**config.mk**
```make
export PLATFORM = asap7
export DESIGN_NAME = rgb_to_yuv_pipe
export DESIGN_NICKNAME = d
export VERILOG_FILES = /design/src/rtl/rgb_to_yuv_pipe.sv
export SDC_FILE = /design/constraint.sdc
export NUM_CORES = 2
export LEC_CHECK = 0
export ABC_AREA = 1
export BUFFER_PORTS_ARGS = -buffer_cell BUFx2_ASAP7_75t_R
export CELL_PAD_IN_SITES_DETAIL_PLACEMENT = 1
export CELL_PAD_IN_SITES_GLOBAL_PLACEMENT = 1
export CORE_MARGIN = 1.5
export CORE_UTILIZATION = 55
export CORNER = BC
export CTS_CLUSTER_SIZE = 25
export DETAILED_ROUTE_END_ITERATION = 7
export MAX_ROUTING_LAYER = M5
export PLACE_DENSITY = 0.95
export SLEW_MARGIN = 10
export SYNTH_ARGS = -nofsm -noshare
export SYNTH_HDL_FRONTEND = slang
export SYNTH_SLANG_ARGS = --single-unit
```
**constraint.sdc**
```tcl
# times in ps, capacitances in fF
create_clock -name clk -period 780 [get_ports clk]
set_input_delay 0 -clock clk [delete_from_list [all_inputs] [get_ports clk]]
set_output_delay 0 -clock clk [all_outputs]
set_load 2 [all_outputs]
```
**src/rtl/rgb_to_yuv_pipe.sv**
```systemverilog
// rgb_to_yuv_pipe: pipelined RGB -> YUV converter with a reloadable signed
// 3x3 coefficient matrix, round-half-up, U/V mid-scale offset and one small
// FIFO per output plane so the Y, U and V sinks can stall independently.
//
// Build option: define RGB2YUV_SAT_EN to clamp outputs to [0, 2^OUT_W-1];
// otherwise the low OUT_W bits of the result are kept (wrap-around).
//
// state   | meaning
// --------+-------------------------------------------------------------
// ST_IDLE | no coefficient set loaded yet; pixels refused
// ST_RUN  | coefficients valid; pixels accepted while every FIFO has credit
module rgb_to_yuv_pipe #(
    parameter int CH_W       = 7,
    parameter int COEF_W     = 8,
    parameter int OUT_W      = 8,
    parameter int SHIFT      = 5,
    parameter int FIFO_DEPTH = 4
) (
    input  logic                  clk,
    input  logic                  rst,
    input  logic                  rgb_valid,
    output logic                  rgb_ready,
    input  logic [3*CH_W-1:0]     rgb_data,
    input  logic                  coeffs_valid,
    output logic                  coeffs_ready,
    input  logic [9*COEF_W-1:0]   coeffs_data,
    output logic                  y_valid,
    output logic                  u_valid,
    output logic                  v_valid,
    input  logic                  y_ready,
    input  logic                  u_ready,
    input  logic                  v_ready,
    output logic [OUT_W-1:0]      y_data,
    output logic [OUT_W-1:0]      u_data,
    output logic [OUT_W-1:0]      v_data
);

    localparam int ACC_W = COEF_W + CH_W + 3;
    localparam int RES_W = ACC_W + 1;
    localparam int PTR_W = $clog2(FIFO_DEPTH);
    localparam int CNT_W = PTR_W + 1;

    localparam logic signed [ACC_W-1:0] RND    = ACC_W'(2 ** (SHIFT - 1));
    localparam logic signed [RES_W-1:0] UV_OFF = RES_W'(2 ** (OUT_W - 1));
`ifdef RGB2YUV_SAT_EN
    localparam logic signed [RES_W-1:0] OUT_MAX = RES_W'(2 ** OUT_W - 1);
`endif

    typedef enum logic {ST_IDLE = 1'b0, ST_RUN = 1'b1} state_t;

    state_t                    state_q, state_d;
    logic [9*COEF_W-1:0]       coef_q;
    logic                      pix_acc;
    logic                      credit_ok;
    logic [CNT_W:0]            fill [3];

    logic signed [ACC_W-1:0]   prod_d [9];
    logic signed [ACC_W-1:0]   prod_q [9];
    logic                      s1_valid_q;

    logic signed [ACC_W-1:0]   acc_s2 [3];
    logic signed [ACC_W-1:0]   res_s2 [3];
    logic signed [RES_W-1:0]   val_s2 [3];
    logic [OUT_W-1:0]          out_d  [3];
    logic [OUT_W-1:0]          s2_data_q [3];
    logic                      s2_valid_q;

    logic [OUT_W-1:0]          mem_q [3][FIFO_DEPTH];
    logic [PTR_W-1:0]          wr_ptr_q [3];
    logic [PTR_W-1:0]          rd_ptr_q [3];
    logic [CNT_W-1:0]          cnt_q [3];
    logic                      sink_ready [3];
    logic                      pop [3];

    // Final clamp (saturating build) or plain truncation (wrapping build).
    function automatic logic [OUT_W-1:0] fit(input logic signed [RES_W-1:0] v);
`ifdef RGB2YUV_SAT_EN
        if (v < 0) return '0;
        if (v > OUT_MAX) return '1;
        return v[OUT_W-1:0];
`else
        return v[OUT_W-1:0];
`endif
    endfunction

    // FSM state register.
    always_ff @(posedge clk or negedge rst) begin
        if (!rst) state_q <= ST_IDLE;
        else      state_q <= state_d;
    end

    // Next state and handshake outputs; credit uses registered state only.
    always_comb begin
        state_d      = state_q;
        coeffs_ready = 1'b1;
        credit_ok    = 1'b1;
        for (int i = 0; i < 3; i++) begin
            fill[i] = (CNT_W + 1)'(cnt_q[i]) + (CNT_W + 1)'(s1_valid_q)
                    + (CNT_W + 1)'(s2_valid_q);
            if (fill[i] >= (CNT_W + 1)'(FIFO_DEPTH)) credit_ok = 1'b0;
        end
        rgb_ready = (state_q == ST_RUN) && credit_ok;
        if (state_q == ST_IDLE && coeffs_valid) state_d = ST_RUN;
        pix_acc = rgb_valid && rgb_ready;
    end

    // Coefficient store; a pixel accepted in the load cycle still sees the old set.
    always_ff @(posedge clk or negedge rst) begin
        if (!rst)              coef_q <= '0;
        else if (coeffs_valid) coef_q <= coeffs_data;
    end

    // Stage 1 operands: signed coefficient times zero-extended channel.
    always_comb begin
        for (int k = 0; k < 9; k++) begin
            prod_d[k] = ACC_W'($signed(coef_q[k*COEF_W +: COEF_W]))
                      * ACC_W'($signed({1'b0, rgb_data[(k % 3)*CH_W +: CH_W]}));
        end
    end

    // Stage 1 register: nine products.
    always_ff @(posedge clk or negedge rst) begin
        if (!rst) begin
            s1_valid_q <= 1'b0;
            prod_q     <= '{default: '0};
        end else begin
            s1_valid_q <= pix_acc;
            if (pix_acc) prod_q <= prod_d;
        end
    end

    // Stage 2 arithmetic: row sums, round-half-up, shift, U/V offset, clamp.
    always_comb begin
        for (int r = 0; r < 3; r++) begin
            acc_s2[r] = prod_q[3*r] + prod_q[3*r+1] + prod_q[3*r+2];
            res_s2[r] = (acc_s2[r] + RND) >>> SHIFT;
            val_s2[r] = RES_W'(res_s2[r]) + ((r != 0) ? UV_OFF : '0);
            out_d[r]  = fit(val_s2[r]);
        end
    end

    // Stage 2 register: finished Y/U/V samples.
    always_ff @(posedge clk or negedge rst) begin
        if (!rst) begin
            s2_valid_q <= 1'b0;
            s2_data_q  <= '{default: '0};
        end else begin
            s2_valid_q <= s1_valid_q;
            if (s1_valid_q) s2_data_q <= out_d;
        end
    end

    // Per-plane pop requests.
    always_comb begin
        sink_ready[0] = y_ready;
        sink_ready[1] = u_ready;
        sink_ready[2] = v_ready;
        for (int i = 0; i < 3; i++) pop[i] = sink_ready[i] && (cnt_q[i] != '0);
    end

    // FIFO storage; contents need no reset because outputs are gated by count.
    always_ff @(posedge clk) begin
        for (int i = 0; i < 3; i++) begin
            if (s2_valid_q) mem_q[i][wr_ptr_q[i]] <= s2_data_q[i];
        end
    end

    // FIFO pointers and occupancy; all three planes are pushed together.
    always_ff @(posedge clk or negedge rst) begin
        if (!rst) begin
            wr_ptr_q <= '{default: '0};
            rd_ptr_q <= '{default: '0};
            cnt_q    <= '{default: '0};
        end else begin
            for (int i = 0; i < 3; i++) begin
                if (s2_valid_q) wr_ptr_q[i] <= wr_ptr_q[i] + PTR_W'(1);
                if (pop[i])     rd_ptr_q[i] <= rd_ptr_q[i] + PTR_W'(1);
                if (s2_valid_q && !pop[i])      cnt_q[i] <= cnt_q[i] + CNT_W'(1);
                else if (!s2_valid_q && pop[i]) cnt_q[i] <= cnt_q[i] - CNT_W'(1);
            end
        end
    end

    assign y_valid = (cnt_q[0] != '0);
    assign u_valid = (cnt_q[1] != '0);
    assign v_valid = (cnt_q[2] != '0);
    assign y_data  = y_valid ? mem_q[0][rd_ptr_q[0]] : '0;
    assign u_data  = u_valid ? mem_q[1][rd_ptr_q[1]] : '0;
    assign v_data  = v_valid ? mem_q[2][rd_ptr_q[2]] : '0;

    // Credit accounting must make a push into a full FIFO impossible.
    for (genvar gi = 0; gi < 3; gi++) begin : g_no_overflow
        assert property (@(posedge clk) disable iff (!rst)
                         !(s2_valid_q && cnt_q[gi] == CNT_W'(FIFO_DEPTH)));
    end

endmodule
```
; ---- Word level (Yosys, flattened, before mapping)
; Memories as Yosys holds them, arrays and structs flattened.
; Cells that the tools add are included.
[word_totals]
ramBits = 96
ff_bits = 237
input_bits = 100
memories = 1
elab_cells = 139
[memory_table]
columns = memory, depth, word_bits, rd, rd_ports_with_merged_regs, write_ports, line_no
row1 = mem_q, 3, 32, 3, 0, 3, 68  ; logic [OUT_W-1:0] mem_q [3][FIFO_DEPTH];
[classes]
order_cmp = 12
muxes = 31
n_mul = 9
bitwise = 7
n_addsub = 29
n_reduce_logical = 25
[op_table]
columns = cell, count
row1 = multiplier 8 x 8 -> 13 bit, 9
row2 = 2-to-1 mux 32 bit, 3
row3 = 2-to-1 mux 8 bit, 12
row4 = adder 13 bit, 6
row5 = binary-select mux 8 bit (select 2 bit), 3
row6 = demux 8 bit (select 2 bit), 3
row7 = "adder 13 x 6 -> 13 bit, second input constant", 3
row8 = "greater-or-equal comparator 3 bit, second input constant", 6
row9 = 2-to-1 mux 3 bit, 6
row10 = NOT 2 -> 3 bit, 6
row11 = "adder 8 bit, second input constant", 2
row12 = logical AND 1 bit, 15
row13 = "adder 2 x 1 -> 2 bit, second input constant", 6
row14 = adder 3 x 1 -> 4 bit, 3
row15 = adder 4 x 1 -> 4 bit, 3
row16 = "greater-or-equal comparator 4 x 3 -> 1 bit, second input constant", 3
row17 = "adder 3 x 1 -> 3 bit, second input constant", 3
row18 = "less-than comparator 3 x 1 -> 1 bit, second input constant", 3
row19 = nonzero test 3 bit, 3
row20 = "subtractor 3 x 1 -> 3 bit, second input constant", 3
row21 = nonzero test 2 bit, 3
row22 = zero test 1 bit, 4
row23 = 2-to-1 mux 1 bit, 4
row24 = NOT 1 bit, 1

; ---- Depth between registers and ports, before layout
[logic_depth]
ltp_word = 8
mapped_depth = 24

; ---- Least setup slack after synthesis
; No wires, ideal clock.
[synth_path]
path_type = input-to-reg
from = in rgb_data[18]
to = reg prod_q[120] in the netlist's numbering
setup_slack_ps = 349.3
setup_time_ps = 14.9
required_time_ps = 765.1
cell_stages = 20
path_buffers = 2
arrival_ps = 415.8
cell_sequence = INVx1 BUFx2 BUFx2 NOR2x1 FAx1 INVx1 FAx1 INVx1 FAx1 INVx1 FAx1 XNOR2x2 NOR2x1 AND3x1 AO21x1 INVx1 NAND2x1 AND3x1 OAI21x1 NAND2x1
[synth_between]
elab_chain_cells = 1
[synth_rtl]
columns = item, line_no
row1 = start: declaration, 23  ; input logic [3*CH_W-1:0] rgb_data,
row2 = multiplier 8 x 8 -> 13 bit, 117  ; * ACC_W'($signed({1'b0, rgb_data[(k % 3)*CH_W +: CH_W]}));
row3 = end signal: assignment, 128  ; if (pix_acc) prod_q <= prod_d;
row4 = end: declaration, 58  ; logic signed [ACC_W-1:0] prod_q [9];
; Every way passes these cells.
; A chain may end at the register's enable or synchronous reset.

; ---- Worst setup path in the final report
[layout_path]
from = reg coef_q[47]
to = reg prod_q[66] in the netlist's numbering
[layout_between]
elab_chain_cells = 1
[layout_rtl]
columns = item, line_no
row1 = start: declaration, 52  ; logic [9*COEF_W-1:0] coef_q;
row2 = start signal: assignment, 110  ; else if (coeffs_valid) coef_q <= coeffs_data;
row3 = multiplier 8 x 8 -> 13 bit, 117
; Every way passes these cells.

==> results.txt <==
Cell variety after synth = 47
Most frequent cells in the layout = 677 x INVx1, 667 x NOR2x1, 626 x BUFx2, 395 x AO21x1, 355 x FAx1
Initial DRC Count = 785
Hold Path Class = input port to asynchronous set/reset pin
Final setup violation count = 0
M2 usage = 32.1%
Post-synthesis cell area = 483 um2
Vias in the first global route = 36.2k
Synth Flop Type = DFFASRHQNx1
Clk Latency, worst-skew pair = 74 ps
WL M4 = 1340 um
Startpoint Class = register
GRT Max-Usage Layer = M3
Placed cells = 4,352
GPL Wtd Cong = 0.647
Layout Cells excl Fill = 4,889
Wire length on M2 = 4280 um
DP Wirelength = 8200 um
Largest net degree at the start of global routing = 120
Hold_ws = -1.94 ps
Total gr overflow = 0
Worst Path Max Fanout = 7
Setup tns final = 0 ps
Vias/cell = 7.51
Worst Path Required = 839 ps
Slowest-stage cell, CP = DFFASRHQNx1
Die X-Extent = 32.6 um
M3 wire len = 8180 um
Routed wire length = 14,200 um
Clk slew on worst S/H paths = 20 ps
Hold Vio Cnt, Final = 6
GRT Total Usage = 20.5%
P per Cell Area = 12,100 nW/um2
Unrepaired setup endpoints after global routing = false
Failing checks = hold timing
Initial Util = 55.5%
Pre-Repair DR Iteration Count = 4
Peak Freq = 1.94 GHz
DRT antenna net count = 0
Crit path DAT = 575 ps
Clock Path Buffers = 3
M4 Track Usage GR = 2.16%
Full die area = 1070 um2
Core Region = 871 um2
Rows = 109
Commonest non-fill, non-tap cell in the layout = INVx1
Synth Warn # = 2
Final nets = 5,057
Ports = 129
Static leakage = 325 nW
M3 global-route usage = 38.5%
Outcome = finished, violations left
Clock sink total = 333
P_int = 3.52 mW
CP Capture Type = register
First-pass GRT wire length = 21,500 um
Synth Register Bits = 333
Actual slew at the worst max-slew pin = 318 ps
Mean Syn Cell Area = 0.124 um2
Comb pwr share = 71.2%
Final period utilization = 66.2%
Seq pwr share = 20.6%
DRC Markers = 0
DIE HEIGHT = 32.6 um
Number of max-cap violations = 0
Port Buf Inserts = 127
Layout area overhead = 11.8%
Crit-path cells = NOR2x1 > FAx1 > INVx1 > FAx1 > INVx1 > FAx1 > INVx1 > FAx1 > XNOR2x2 > NOR2x1 > AO21x1 > AO21x1 > NAND3x1 > AND3x1 > OAI21x1 > NAND2x1
TritonCTS clock tree = built
Routed len/inst = 2.90 um
Clock Power Share = 8.2%
Critical path type = register to register
Sw Ratio = 46.2%
Peak supply drop = 5.20 mV
CTS H-tree depth = 1
Share of cells above drive strength 1 = 29.7%
Async S/R FF share, synth = 71.2%
Num CTS Buffers = 21
Minimum clock period = 516 ps
Most common cell on crit path = FAx1
CTS Root Cell = BUFx8
Psw = 3.03 mW
Ant diodes = 0
Max_slew headroom = 0.725%
Cells after synthesis = 3,908
Slowest stage delay, CP = 68 ps
Sequential fraction of the synthesis area = 24.4%
Via count = 36.7k
Worst Clk Skew = 10.0 ps
Setup bufs post-CTS = 0
Final slew viol count = 0
==> cells by family (layout without fill, tap and decap cells) <==
| group | after synthesis | in the layout | share of synthesized area (%) |
|---|---|---|---|
| AOI/OAI and AO/OA | 739 | 739 | 15.4 |
| adders and majority gates | 367 | 367 | 15.3 |
| xor gates and xnor gates | 398 | 398 | 13.3 |
| other | 1 | 238 | 0.00905 |
| and+or+nand+nor | 1162 | 1162 | 21.6 |
| buffers and inverters | 908 | 1379 | 10.1 |
| DFF | 333 | 333 | 24.4 |
==> timing repair <==
action                     in CTS  in global routing
setup endpoints to repair       0                  0
hold buffers                  500                  0
hold endpoints to repair      211                  0
==> path summary, 6_finish.rpt <==
kind | end | cells past startpoint | startpoint | slack, ps
max | prod_q[66] | 16 | coef_q[47] | 264
min in group clk | prod_q[41] | 4 | rgb_valid | 3
max reg2reg | prod_q[66] | 16 | coef_q[47] | 264
max in group asynchronous | s2_data_q[18] | 6 | rst | 714
min reg2reg | state_q | 1 | state_q | 40
min | prod_q[58] | 5 | rst | -2
==> cells in the mapped netlist, drive strengths merged (96+ instances only) <==
| library cell | number | area share [%] |
|---|---|---|
| NOR2 | 684 | 13 |
| DFFHQN | 96 | 5.8 |
| XNOR2 | 101 | 3.4 |
| DFFASRHQN | 237 | 19 |
| AO21 | 395 | 7.2 |
| BUF | 202 | 3.5 |
| OAI21 | 143 | 3.5 |
| FA | 355 | 15 |
| AND2 | 135 | 2.5 |
| XOR2 | 297 | 9.9 |
| NAND2 | 257 | 4.7 |
| INV | 706 | 6.6 |
==> metrics by stage <==
stage               utilization [%]  total power [mW]  setup WS (ps)  cell area [um2]
floorplan                         -              5.30            349              494
global placement               56.9              5.68            280              495
detailed placement             56.9              5.79            265              495
CTS                            62.1              6.39            303              540
global route                   62.1              6.72            260              540
finish                         62.1              6.56            264              540
==> routing by layer <==
metal	up-vias	part of all wire (%)
M7	-	0
M6	0	0
M5	0	2.5
M4	300	9.5
M3	2887	58
M2	21353	30
M1	12168	-
==> power by group through the flow <==
stage	registers (mW)	clock network, mW	logic (mW)
2_1_floorplan	1.24	0	4.06
3_3_place_gp	1.35	0	4.33
3_5_place_dp	1.36	0	4.43
4_1_cts	1.34	0.525	4.52
5_1_grt	1.36	0.551	4.81
6_report	1.35	0.535	4.67
==> critical path, delay by kind of cell (launching register included) <==
family                     cells  cell delay [ps]
adders and majority gates      4              191
and+or+nand+nor                5              107
DFF                            1               68
buffers and inverters          3               51
AOI/OAI and AO/OA              3               48
xor gates and xnor gates       1               33
==> flip-flops by register name, summed over array words and instances, names as in the netlist <==
register,flops
mem_q,96
state_q,1
prod_q,117
s2_valid_q,1
rd_ptr_q,6
coef_q,72
wr_ptr_q,6
s2_data_q,24
s1_valid_q,1
cnt_q,9
==> final cells by class <==
cell class              instances  area (um2)
well taps                     273        7.96
multi-input cells            2666         317
fillers                      6585         330
clock inverters                10        1.69
clock buffers                  27        7.03
flip-flops and latches        333         118
tie cells                     238        10.4
inverters                     706        31.7
repair buffers                636        46.9
(Power assumes the default switching activity.)
